[src/rtl/branch_issue_scheduler.sv]
// branch_issue_scheduler
//   Reservation station for the single branch unit. Holds up to DEPTH
//   dispatched BRANCH/JALR ops, tracks source readiness from CDB wakeups,
//   and each cycle moves the oldest ready op (age relative to rob_head)
//   into a registered issue stage feeding branch_unit. flush empties it.
//
// Build option:
//   BRANCH_SCHED_WAKEUP_BYPASS_EN - when defined, a same-cycle wakeup
//   counts toward eligibility combinationally (wakeup-to-issue_en = 1 cycle);
//   otherwise eligibility uses registered ready bits only (2 cycles).
//
// Ports:
//   clk, rst_n                 clock, asynchronous active-low reset
//   alloc_valid / alloc_ready  dispatch handshake (ready = occupancy < DEPTH)
//   alloc_*                    op payload, sources and their ready flags
//   wakeup_valid, wakeup_prd   CDB broadcast
//   rob_head                   oldest ROB tag, reference for age
//   unit_ready                 branch_unit accepts the issue register
//   issue_en, issue_*          registered issue valid and payload
//   flush                      mispredict flush, clears all state
//   occupancy                  number of valid entries
module branch_issue_scheduler #(
  parameter int DEPTH         = 4,
  parameter int PHYS_REG_BITS = 7,
  parameter int ROB_BITS      = 4
) (
  input  logic                       clk,
  input  logic                       rst_n,
  input  logic                       alloc_valid,
  output logic                       alloc_ready,
  input  logic [31:0]                alloc_pc,
  input  logic [31:0]                alloc_imm,
  input  logic [1:0]                 alloc_alu_op,
  input  logic                       alloc_reg_write,
  input  logic [PHYS_REG_BITS-1:0]   alloc_prd,
  input  logic [ROB_BITS-1:0]        alloc_rob_tag,
  input  logic [PHYS_REG_BITS-1:0]   alloc_prs1,
  input  logic [PHYS_REG_BITS-1:0]   alloc_prs2,
  input  logic                       alloc_rs1_rdy,
  input  logic                       alloc_rs2_rdy,
  input  logic                       wakeup_valid,
  input  logic [PHYS_REG_BITS-1:0]   wakeup_prd,
  input  logic [ROB_BITS-1:0]        rob_head,
  input  logic                       unit_ready,
  output logic                       issue_en,
  output logic [31:0]                issue_pc,
  output logic [31:0]                issue_imm,
  output logic [1:0]                 issue_alu_op,
  output logic                       issue_reg_write,
  output logic [PHYS_REG_BITS-1:0]   issue_prd,
  output logic [ROB_BITS-1:0]        issue_rob_tag,
  output logic [PHYS_REG_BITS-1:0]   issue_prs1,
  output logic [PHYS_REG_BITS-1:0]   issue_prs2,
  input  logic                       flush,
  output logic [$clog2(DEPTH):0]     occupancy
);

  localparam int OCC_W = $clog2(DEPTH) + 1;
  localparam int IDX_W = (DEPTH > 1) ? $clog2(DEPTH) : 1;

  typedef struct packed {
    logic                     valid;
    logic                     rdy1;
    logic                     rdy2;
    logic [31:0]              pc;
    logic [31:0]              imm;
    logic [1:0]               alu_op;
    logic                     reg_write;
    logic [PHYS_REG_BITS-1:0] prd;
    logic [ROB_BITS-1:0]      rob_tag;
    logic [PHYS_REG_BITS-1:0] prs1;
    logic [PHYS_REG_BITS-1:0] prs2;
  } entry_t;

  entry_t              ent [DEPTH];
  entry_t              new_ent;
  logic                wake_hit;
  logic                alloc_fire;
  logic                alloc_found;
  logic [IDX_W-1:0]    alloc_idx;
  logic [DEPTH-1:0]    elig;
  logic                sel_found;
  logic [IDX_W-1:0]    sel_idx;
  logic [ROB_BITS-1:0] best_age;
  logic [ROB_BITS-1:0] age;
  logic                sel_fire;

  // Register 0 is hardwired ready, so a broadcast of it never changes state.
  assign wake_hit    = wakeup_valid && (wakeup_prd != '0);
  assign alloc_ready = (occupancy < OCC_W'(DEPTH));
  assign alloc_fire  = alloc_valid && alloc_ready && !flush;

  // Lowest-index free entry.
  always_comb begin
    alloc_found = 1'b0;
    alloc_idx   = '0;
    for (int unsigned i = 0; i < DEPTH; i++) begin
      if (!ent[i].valid && !alloc_found) begin
        alloc_found = 1'b1;
        alloc_idx   = IDX_W'(i);
      end
    end
  end

  always_comb begin
    new_ent           = '0;
    new_ent.valid     = 1'b1;
    new_ent.rdy1      = alloc_rs1_rdy || (alloc_prs1 == '0) ||
                        (wake_hit && (wakeup_prd == alloc_prs1));
    new_ent.rdy2      = alloc_rs2_rdy || (alloc_prs2 == '0) ||
                        (wake_hit && (wakeup_prd == alloc_prs2));
    new_ent.pc        = alloc_pc;
    new_ent.imm       = alloc_imm;
    new_ent.alu_op    = alloc_alu_op;
    new_ent.reg_write = alloc_reg_write;
    new_ent.prd       = alloc_prd;
    new_ent.rob_tag   = alloc_rob_tag;
    new_ent.prs1      = alloc_prs1;
    new_ent.prs2      = alloc_prs2;
  end

  always_comb begin
    elig = '0;
    for (int unsigned i = 0; i < DEPTH; i++) begin
`ifdef BRANCH_SCHED_WAKEUP_BYPASS_EN
      elig[i] = ent[i].valid &&
                (ent[i].rdy1 || (wake_hit && (ent[i].prs1 == wakeup_prd))) &&
                (ent[i].rdy2 || (wake_hit && (ent[i].prs2 == wakeup_prd)));
`else
      elig[i] = ent[i].valid && ent[i].rdy1 && ent[i].rdy2;
`endif
    end
  end

  // Oldest eligible entry: minimum (rob_tag - rob_head) modulo 2^ROB_BITS.
  always_comb begin
    sel_found = 1'b0;
    sel_idx   = '0;
    best_age  = '0;
    age       = '0;
    for (int unsigned i = 0; i < DEPTH; i++) begin
      age = ent[i].rob_tag - rob_head;
      if (elig[i] && (!sel_found || (age < best_age))) begin
        sel_found = 1'b1;
        sel_idx   = IDX_W'(i);
        best_age  = age;
      end
    end
  end

  assign sel_fire = sel_found && (!issue_en || unit_ready) && !flush;

  always_ff @(posedge clk or negedge rst_n) begin
    if (!rst_n) begin
      for (int unsigned i = 0; i < DEPTH; i++) ent[i] <= '0;
    end else if (flush) begin
      for (int unsigned i = 0; i < DEPTH; i++) ent[i].valid <= 1'b0;
    end else begin
      for (int unsigned i = 0; i < DEPTH; i++) begin
        if (ent[i].valid && wake_hit) begin
          if (ent[i].prs1 == wakeup_prd) ent[i].rdy1 <= 1'b1;
          if (ent[i].prs2 == wakeup_prd) ent[i].rdy2 <= 1'b1;
        end
        // Allocation targets a free slot and selection a valid one,
        // so the two never collide on the same index.
        if (sel_fire && (sel_idx == IDX_W'(i)))     ent[i].valid <= 1'b0;
        if (alloc_fire && (alloc_idx == IDX_W'(i))) ent[i] <= new_ent;
      end
    end
  end

  always_ff @(posedge clk or negedge rst_n) begin
    if (!rst_n) begin
      issue_en        <= 1'b0;
      issue_pc        <= '0;
      issue_imm       <= '0;
      issue_alu_op    <= '0;
      issue_reg_write <= 1'b0;
      issue_prd       <= '0;
      issue_rob_tag   <= '0;
      issue_prs1      <= '0;
      issue_prs2      <= '0;
    end else if (flush) begin
      issue_en <= 1'b0;
    end else if (sel_fire) begin
      issue_en        <= 1'b1;
      issue_pc        <= ent[sel_idx].pc;
      issue_imm       <= ent[sel_idx].imm;
      issue_alu_op    <= ent[sel_idx].alu_op;
      issue_reg_write <= ent[sel_idx].reg_write;
      issue_prd       <= ent[sel_idx].prd;
      issue_rob_tag   <= ent[sel_idx].rob_tag;
      issue_prs1      <= ent[sel_idx].prs1;
      issue_prs2      <= ent[sel_idx].prs2;
    end else if (unit_ready) begin
      issue_en <= 1'b0;
    end
  end

  always_ff @(posedge clk or negedge rst_n) begin
    if (!rst_n) begin
      occupancy <= '0;
    end else if (flush) begin
      occupancy <= '0;
    end else if (alloc_fire && !sel_fire) begin
      occupancy <= occupancy + 1'b1;
    end else if (!alloc_fire && sel_fire) begin
      occupancy <= occupancy - 1'b1;
    end
  end

endmodule

[config.mk]
export PLATFORM = ihp-sg13g2
export DESIGN_NAME = branch_issue_scheduler
export DESIGN_NICKNAME = d
export VERILOG_FILES = /design/src/rtl/branch_issue_scheduler.sv
export SDC_FILE = /design/constraint.sdc
export NUM_CORES = 1
export LEC_CHECK = 0
export ABC_CLOCK_PERIOD_IN_PS = 6000
export BUFFER_PORTS_ARGS = -buffer_cell sg13g2_buf_4
export CORE_ASPECT_RATIO = 1.1
export CORE_MARGIN = 22
export CORE_UTILIZATION = 40
export DETAILED_ROUTE_END_ITERATION = 16
export SETUP_SLACK_MARGIN = 0.2
export SKIP_CTS_REPAIR_TIMING = 1
export SLEW_MARGIN = 25
export SYNTH_ARGS = -nofsm -noshare
export SYNTH_HDL_FRONTEND = slang
export SYNTH_SLANG_ARGS = --single-unit
[constraint.sdc]
create_clock -name clk -period 6 [get_ports clk]
set_input_delay 1.5 -clock clk [delete_from_list [all_inputs] [get_ports clk]]
set_output_delay 1.5 -clock clk [all_outputs]
set_load 0.1 [all_outputs]
# [Word level (Yosys, flattened, before mapping)]
# Cells that the tools add are included.
[word_totals] reg_bits=476 out_inout_bits=97
[op_classes] addsub=6 magnitude_cmp=5 n_eq_ne=16 muxes=49 bitwise=2 n_reduce_logical=91
[op_table] op="2-to-1 mux 95 bit" n=4
[op_table] op="binary-select mux 95 bit (select 2 bit)" n=1
[op_table] op="2-to-1 mux 92 bit" n=2
[op_table] op="equality test 7 bit" n=10
[op_table] op="logical AND 1 bit" n=35
[op_table] op="2-to-1 mux 1 bit" n=28
[op_table] op="AND reduction 3 bit" n=8
[op_table] op="nonzero test 2 bit" n=12
[op_table] op="nonzero test 3 bit" n=6
[op_table] op="2-to-1 mux 2 bit" n=8
[op_table] op="subtractor 4 bit" n=4
[op_table] op="logical NOT 7 bit" n=2
[op_table] op="logical NOT 1 bit" n=12
[op_table] op="less-than comparator 4 bit" n=3
[op_table] op="2-to-1 mux 4 bit" n=3
[op_table] op="AND reduction 2 bit" n=5
[op_table] op="2-to-1 mux 3 bit" n=3
[op_table] op="equality test 2 bit (second input constant)" n=4
[op_table] op="logical OR 1 bit" n=8
[op_table] op="nonzero test 7 bit" n=1
[op_table] op="equality test 2 x 1 -> 1 bit (second input constant)" n=2
[op_table] op="logical NOT 2 bit" n=2
[op_table] op="adder 3 x 1 -> 3 bit (second input constant)" n=1
[op_table] op=">= comparator 3 bit (second input constant)" n=1
[op_table] op="other kinds (4)" n=4

# [Depth between registers and ports, before layout]
# Gate-level depths: netlist (run 1).
[logic_depth] depth_word=21 depth_mapped=21 depth_no_buf=13

# [Worst setup path after synthesis (run 1)]
# OpenSTA, ideal clock, no wires.
[synth_path] path_kind="in2reg" from="input port rob_head[0]" to="register issue_pc[21]" arrival_ns=3.591 setup_slack_ns=2.285 stages=19 cell_sequence="buf_8 nor2b_2 a221oi_1 xnor2_1 a22oi_1 buf_4 or2_1 buf_4 a221oi_1 a221oi_1 nand3_1 a221oi_1 a21oi_2 and4_1 buf_4 buf_16 buf_16 a221oi_1 o21ai_1"
[synth_between] elab_chain_len=18
[synth_lines] element="start: declaration" line="43" source="input logic [ROB_BITS-1:0] rob_head,"
[synth_lines] element="subtractor 4 bit" line="142" source="age = ent[i].rob_tag - rob_head;"
[synth_lines] element="2-to-1 mux 4 bit" line="143" source="if (elig[i] && (!sel_found || (age < best_age))) begin"
[synth_lines] element="less-than comparator 4 bit" line="143"
[synth_lines] element="logical OR 1 bit" line="143"
[synth_lines] element="logical AND 1 bit" line="143"
[synth_lines] element="2-to-1 mux 4 bit / 2-to-1 mux 1 bit (equally long branches)" line="143"
[synth_lines] element="less-than comparator 4 bit / logical NOT 1 bit (equally long branches)" line="143"
[synth_lines] element="logical OR 1 bit" line="143"
[synth_lines] element="logical AND 1 bit" line="143"
[synth_lines] element="2-to-1 mux 4 bit / 2-to-1 mux 1 bit (equally long branches)" line="143"
[synth_lines] element="less-than comparator 4 bit / logical NOT 1 bit (equally long branches)" line="143"
[synth_lines] element="logical OR 1 bit" line="143"
[synth_lines] element="logical AND 1 bit" line="143"
[synth_lines] element="2-to-1 mux 2 bit" line="143"
[synth_lines] element="inverter 2 -> 3 bit (not written as such)" line="187" source="issue_pc <= ent[sel_idx].pc;"
[synth_lines] element="binary-select mux 95 bit (select 2 bit)" line="187"
[synth_lines] element="2-to-1 mux 92 bit (2 in a row)"
[synth_lines] element="end signal: assignment" line="187"
[synth_lines] element="end: declaration" line="46" source="output logic [31:0] issue_pc,"
# Several ways; a longest one is shown, not always the timed one. The select of a mux whose other input is x is not followed.
# A chain may end at the register's enable or synchronous reset.

# [Final worst setup path (run 1)]
[layout_path] from="input port rob_head[1]" to="register issue_pc[10]"
# Same word-level chain as after synthesis.

==> qor.csv, run 1 <==
metric,value,unit
drt drc,0,
Hold Path Stages,2,
# Taps,0,
final core occ,46.3,%
measured slew at the worst slew-check pin,0.584,ns
DPL Wire Length,67100,um
Final setup viols,0,
Comb pwr share,25.1,%
Core ar.,104000,sq um
Num Clock Sinks,476,
layout cell share with drive strength beyond 1,13.0,%
clock tree buffer depth,3,
min-delay worst type,flip-flop to flip-flop,
vias,16049,
Total Routing Usage GR,8.33,%
skew final,0.00942,ns
1st-pass router iterations,4,
Initial Utilization,40.4,%
headroom to the max-slew limit,76.7,%
Iter 0 DRT Violations,853,
peak supply drop,2.79,mV
CP dominant cell by count,a221oi_1,
critical-path cell list,buf_4 -> buf_1 -> o21ai_1 -> a221oi_1 -> nand2_1 -> a221oi_1 -> nand3b_1 -> a221oi_1 -> or4_1 -> a221oi_1 -> a21oi_2 -> nor3_2 -> buf_1 -> buf_1 -> buf_1 -> a221oi_1 -> o21ai_1,
pins over their fanout limit,1,
largest net degree at the start of global routing,17,
clock share of power,24.3,%
total CTS buffers,77,
CP top delay family,compound AO/OA/AOI/OAI gates,
cell with the most instances after synthesis,dfrbpq_1,
mean routed wirelength per cell,36.7,um
vias per cell,6.79,
CP max stage delay,0.34,ns
MaxCap Viol Count,0,
Setup crit end kind,flip-flop,
GP Congestion,0.546,
Most used DFF post-synth,dfrbpq_1,
global-route wire length before repair,131000,um
die height,383,um
IO Count,208,
Worst Hold Launch,ent[63]$_DFFE_PN0P_,
# port buffers,207,
final wirelength,86800,um
reg2reg end,issue_pc[10]$_DFFE_PN0P_,
fin crit share,76.1,%
worst skew pair latency,0.33,ns
failing checks,fanout limit,
Crit Path Class,input pin to flip-flop,
# rows,89,
dpl ws,1.16,ns
area fraction of the dominant cell type after synthesis,55.7,%
"top cells by area, synth","dfrbpq_1 (56%), mux2_1 (16%), o21ai_1 (4.8%), a221oi_1 (3.8%), nand2_1 (2.3%)",
Worst path slowest cell,a221oi_1,
Sw Ratio,27.5,%
worst r2r path cells,17,
CTS tree,done,
worst r2r src,ent[204]$_DFFE_PN0P_,
RSZ-0062 raised after global routing,false,
pwr dens,252,nW/um^2
max-slew violations,0,
n_diodes,0,
post-route setup slack,1.44,ns
Syn Inst Count,2015,
CP Buf/Inv Count,5,
Layout area overhead,14.8,%
initial antenna violation count,0,
Int Power,8780,uW
Hold Crit Endpoint,ent[63]$_DFFE_PN0P_,
internal reg-to-reg setup slack,2.40,ns
Worst Path Arrival,4.75,ns
Mapped Nets,2126,
area of the die,135000,sq um
Syn Area/Cell,20.8,sq um
sequential share of power,50.6,%
"flops & latches, synth",476,
"Hold Violations, Final",0,
TNS Setup,0,ns
crit start category,input pin,
Netlist cell types,39,
GRT overflow,0,
sequential share of the synthesized area,55.7,%
sw power,3330,uW
H-Tree Depth,4,
Tmin final,4.56,ns
Peak Freq,219,MHz
Lkg Pwr,3.86,uW
Layout Nets,2472,
Synth top cells by count,"dfrbpq_1 (476), mux2_1 (365), o21ai_1 (221)",
number of synthesis warnings,1,
clk slew on worst S/H paths,0.02,ns
Mapped Area,41900,sq um
Worst Path Required,6.19,ns
Routed Antenna Nets,0,
Pwr Total,12100,uW
status,"complete, but fails checks",
fill cell total of the finished layout,5707,
chip width,352,um
vias in the first global route,17540,
CTS root buf,buf_16,
crit path max fanout,8,
Yosys top cell by area,dfrbpq_1,
[worst max-delay path by stage]
| stage | from | to | slack, ns | cells after the start |
|---|---|---|---|---|
| after floorplan | rob_head[0] | issue_pc[21]$_DFFE_PN0P_ | 2.28 | 19 |
| after global placement | rob_head[1] | issue_imm[23]$_DFFE_PN0P_ | 1.34 | 17 |
| after detailed placement | rob_head[1] | issue_imm[24]$_DFFE_PN0P_ | 1.16 | 17 |
| after CTS | rob_head[1] | issue_imm[27]$_DFFE_PN0P_ | 1.58 | 17 |
| after global routing | rob_head[1] | issue_imm[31]$_DFFE_PN0P_ | 1.27 | 17 |
| final | rob_head[1] | issue_pc[10]$_DFFE_PN0P_ | 1.44 | 17 |
[metal layers]
metal | share of wire, % | vias up | routed length [um] | GRT usage [%]
Metal5 | 0.12 | - | 101 | 0.0356
Metal4 | 1.8 | 2 | 1550 | 0.167
Metal3 | 51 | 280 | 44200 | 15.4
Metal2 | 47 | 7655 | 40900 | 17.9
Metal1 | - | 8112 | - | -
[cells in the final DEF (no fill, tap or decap), types with 2 or more instances in the layout]
| master | synthesis | routed |
|---|---|---|
| nand3b_1 | 3 | 3 |
| buf_16 | 16 | 81 |
| dfrbpq_1 | 476 | 476 |
| buf_2 | 15 | 3 |
| buf_4 | 14 | 207 |
| nor4_1 | 21 | 21 |
| nor2b_1 | 18 | 18 |
| nor2_2 | 3 | 3 |
| inv_1 | 106 | 106 |
| mux2_1 | 365 | 365 |
| and4_1 | 3 | 3 |
| and3_1 | 9 | 9 |
| nand2_1 | 130 | 130 |
| nor3_1 | 15 | 15 |
| or4_1 | 2 | 2 |
| nor2_1 | 32 | 32 |
| buf_1 | 125 | 240 |
| a21o_1 | 3 | 3 |
| xor2_1 | 43 | 43 |
| or3_1 | 4 | 4 |
| nand2_2 | 4 | 4 |
| nand2b_1 | 15 | 15 |
| o21ai_1 | 221 | 221 |
| nand4_1 | 13 | 13 |
| xnor2_1 | 49 | 49 |
| nand3_1 | 20 | 20 |
| inv_2 | 2 | 2 |
| a22oi_1 | 12 | 12 |
| a221oi_1 | 111 | 111 |
| a21oi_1 | 37 | 37 |
| and2_1 | 102 | 102 |
| or2_1 | 7 | 7 |
[power by group through the flow]
| stage | Combinational (uW) | Sequential [uW] | Clock (uW) |
|---|---|---|---|
| final | 3040 | 6130 | 2940 |
| after global routing | 3230 | 6230 | 3070 |
| after CTS | 3060 | 6140 | 2960 |
| after floorplan | 1300 | 7010 | 0 |
| after global placement | 3010 | 6150 | 0 |
| after detailed placement | 3050 | 6160 | 0 |
[kinds of logic (layout without fill, tap and decap cells)]
| family | after synthesis | count (layout) | synth area share [%] |
|---|---|---|---|
| compound gates | 385 | 385 | 9.88 |
| xor+xnor | 92 | 92 | 3.19 |
| buf+inv | 291 | 640 | 6.86 |
| flops | 476 | 476 | 55.7 |
| mux | 365 | 365 | 15.8 |
| simple gates | 406 | 406 | 8.55 |
[through the flow]
step	area, sq um	cells	hold WS [ns]
2_1_floorplan	41900	2015	0.281
3_3_place_gp	44400	2282	0.292
3_5_place_dp	44400	2282	0.293
4_1_cts	48000	2364	0.287
5_1_grt	48000	2364	0.308
6_report	48000	2364	0.302
[state kept, by name, indices dropped and copies added, names as in the netlist]
register and flops:
ent 380, issue_imm 32, issue_pc 32, issue_prd 7
issue_prs1 7, issue_prs2 7, issue_rob_tag 4, occupancy 3
issue_alu_op 2, issue_en 1, issue_reg_write 1
[tightest hold or removal path: cells and delay by family, from the launching register on]
kind,cells,cell delay (ns)
compound gates,1,0.06
buf+inv,1,0.05
flops,1,0.16
[cell type report]
class	instances	area, sq um	share of cell area [%]
Sequential cell	476	23300	48.5
Multi-Input combinational cell	1248	15700	32.6
Timing Repair Buffer	450	4770	9.94
Clock inverter	1	10.9	0.0227
Inverter	108	591	1.23
Clock buffer	81	3670	7.65
Power figures use the tool's default switching activity.
==> run 2, diff against run 1 <==
ABC_CLOCK_PERIOD_IN_PS = 4700   (was 6000)
clock period = 4.7 ns   (was 6 ns; I/O delays follow)
==> run 2 against run 1 <==
  * Total power increased by 28%
  * Clock power up 28%
  * Sequential share of layout area is 0.22 points lower
  * Sequential power rose by 28%
  * Non-clock buffer count is 14 higher
  * The run still ends with fanout limit unresolved
  * Die area stayed put
  * Cell count grew 0.59%
  * Register-to-register slack got worse by 1.1 ns
  * Setup slack lost 0.80 ns
  * Clock skew is 0.0010 ns lower
  * First-iteration DRC count down 19%
==> qor.csv, run 2 (synthesized netlist as in run 1, its figures left out) <==
metric,value,unit,change
status,"complete, but fails checks",,unchanged
# rows,89,,unchanged
GP Congestion,0.555,,was 0.546
area of the die,135000,sq um,unchanged
die height,383,um,unchanged
GRT overflow,0,,unchanged
vias,16008,,about the same
Initial Utilization,40.4,%,unchanged
Num Clock Sinks,476,,unchanged
"Hold Violations, Final",0,,unchanged
dpl cells,2296,,"was 2,282"
Final Cell Area,48300,sq um,"was 48,000 sq um"
critical-path cell list,buf_4 -> buf_1 -> nor2b_1 -> a221oi_1 -> xnor2_1 -> nand2_2 -> a221oi_1 -> nand3b_1 -> a221oi_1 -> or4_1 -> a221oi_1 -> a221oi_1 -> or2_2 -> nand2_2 -> buf_1 -> buf_1 -> buf_1 -> o21ai_1,,was buf_4 -> buf_1 -> o21ai_1 -> a221oi_1 -> nand2_1 -> a221oi_1 -> nand3b_1 -> a221oi_1 -> or4_1 -> a221oi_1 -> a21oi_2 -> nor3_2 -> buf_1 -> buf_1 -> buf_1 -> a221oi_1 -> o21ai_1
Lkg Pwr,3.85,uW,was 3.86 uW
min-delay worst type,flip-flop to flip-flop,,unchanged
fill cell total of the finished layout,5731,,"was 5,707"
CTS tree,done,,unchanged
Crit Path Class,input pin to flip-flop,,unchanged
CP dominant cell by count,a221oi_1,,unchanged
clock tree buffer depth,3,,unchanged
drt drc,0,,unchanged
Hold Path Stages,2,,unchanged
H-Tree Depth,4,,unchanged
worst skew pair latency,0.33,ns,about the same
Final setup viols,0,,unchanged
Peak Freq,246,MHz,
Worst Path Arrival,4.27,ns,was 4.75 ns
pwr dens,320,nW/um^2,was 252 nW/um^2
CP Buf/Inv Count,5,,unchanged
# Taps,0,,unchanged
Core ar.,104000,sq um,unchanged
mean routed wirelength per cell,36.6,um,was 36.7 um
"leading cell type in the layout, fill and taps excluded",dfrbpq_1,,unchanged
total CTS buffers,77,,unchanged
CTS root buf,buf_16,,unchanged
skew final,0.00838,ns,was 0.00942 ns
Largest regs,"ent: 380 flops, issue_imm: 32 flops, issue_pc: 32 flops",,unchanged
RSZ-0062 raised after global routing,false,,unchanged
DPL Wire Length,66700,um,"was 67,100 um"
headroom to the max-slew limit,75.8,%,was 76.7%
vias in the first global route,17304,,was 17.5k
IO Count,208,,unchanged
peak supply drop,5.94,mV,was 2.79 mV
post-route insts no fill,2378,,"was 2,364"
most frequent cells in the layout,"dfrbpq_1 (476), mux2_1 (365), buf_1 (237)",,"was dfrbpq_1 (476), mux2_1 (365), buf_1 (240)"
pins over their fanout limit,1,,unchanged
vias per cell,6.73,,was 6.79
Setup crit end kind,flip-flop,,unchanged
CP Depth,18,,was 17
worst r2r path cells,17,,unchanged
clk slew on worst S/H paths,0.02,ns,about the same
# port buffers,207,,unchanged
crit path max fanout,8,,unchanged
1st-pass router iterations,4,,unchanged
Layout area overhead,15.3,%,was 14.8%
Total Routing Usage GR,8.34,%,was 8.33%
measured slew at the worst slew-check pin,0.607,ns,was 0.584 ns
n_diodes,0,,unchanged
max-slew violations,0,,unchanged
Routed Antenna Nets,0,,unchanged
fin crit share,86.5,%,
max FFs per register,380,,unchanged
placed inst area,44600,sq um,"was 44,400 sq um"
chip width,352,um,unchanged
largest reg by FF count,ent,,unchanged
Worst Path Required,4.90,ns,was 6.19 ns
Worst path slowest cell,xnor2_1,,was a221oi_1
layout cell share with drive strength beyond 1,13.6,%,was 13.0%
crit start category,input pin,,unchanged
Layout Nets,2486,,"was 2,472"
Tmin final,4.06,ns,
Iter 0 DRT Violations,691,,was 853
global-route wire length before repair,131000,um,about the same
MaxCap Viol Count,0,,unchanged
CP max stage delay,0.29,ns,was 0.34 ns
failing checks,fanout limit,,unchanged
largest net degree at the start of global routing,17,,unchanged
TNS Setup,0,ns,unchanged
initial antenna violation count,0,,unchanged
final core occ,46.5,%,was 46.3%
CP top delay family,compound AO/OA/AOI/OAI gates,,unchanged
final wirelength,87100,um,"was 86,800 um"
-- run 2: cell type report --
| cell class | instances | area, sq um | area share (%) |
|---|---|---|---|
| flip-flops and latches | 476 | 23300 | 48.3 |
| inverters | 108 | 591 | 1.23 |
| repair buffers | 464 | 4990 | 10.3 |
| multi-input cells | 1248 | 15700 | 32.5 |
| clock buffers | 81 | 3670 | 7.61 |
| clock inverters | 1 | 10.9 | 0.0226 |
-- run 2: path summary, 6_finish.rpt --
kind,startpoint,end,slack [ns]
worst min register to register,ent[60]$_DFFE_PN0P_,issue_pc[0]$_DFFE_PN0P_,0.30
worst max-delay path,rob_head[1],issue_pc[12]$_DFFE_PN0P_,0.64
worst max register to register,ent[204]$_DFFE_PN0P_,issue_pc[12]$_DFFE_PN0P_,1.31
worst min-delay path,ent[60]$_DFFE_PN0P_,issue_pc[0]$_DFFE_PN0P_,0.30
max in group asynchronous,rst_n,ent[276]$_DFFE_PN0P_,2.41
min in group asynchronous,rst_n,ent[42]$_DFFE_PN0P_,1.27
-- run 2: power breakdown --
| group | switching, uW | internal, uW | total [uW] |
|---|---|---|---|
| Sequential | 603 | 7220 | 7820 |
| Combinational | 2390 | 1490 | 3880 |
| Clock | 1240 | 2500 | 3750 |
| Total | 4230 | 11200 | 15500 |
-- run 2: per-layer routing --
metal | up-vias | GRT usage [%] | wire length, um
Metal3 | 279 | 15.4 | 44700
Metal1 | 8147 | - | -
Metal5 | - | 0 | 53
Metal2 | 7572 | 17.9 | 40800
Metal4 | 10 | 0.164 | 1600
-- run 2: metrics by stage --
step	total power [uW]	hold WS, ns	worst slack, ns
5_1_grt	16000	0.298	0.382
3_5_place_dp	11800	0.294	0.375
2_1_floorplan	10600	0.281	1.31
4_1_cts	15500	0.300	0.774
6_report	15500	0.301	0.636
3_3_place_gp	11700	0.289	0.519
-- run 2: worst register-to-register path: stages, from the launching register on --
cell      delay (ns)
dfrbpq_1        0.22
buf_1           0.20
nor2b_1         0.07
a221oi_1        0.24
xnor2_1         0.29
nand2_2         0.09
a221oi_1        0.29
nand3b_1        0.15
a221oi_1        0.10
or4_1           0.22
a221oi_1        0.24
a221oi_1        0.10
or2_2           0.18
nand2_2         0.08
buf_1           0.23
buf_1           0.24
buf_1           0.24
o21ai_1         0.09
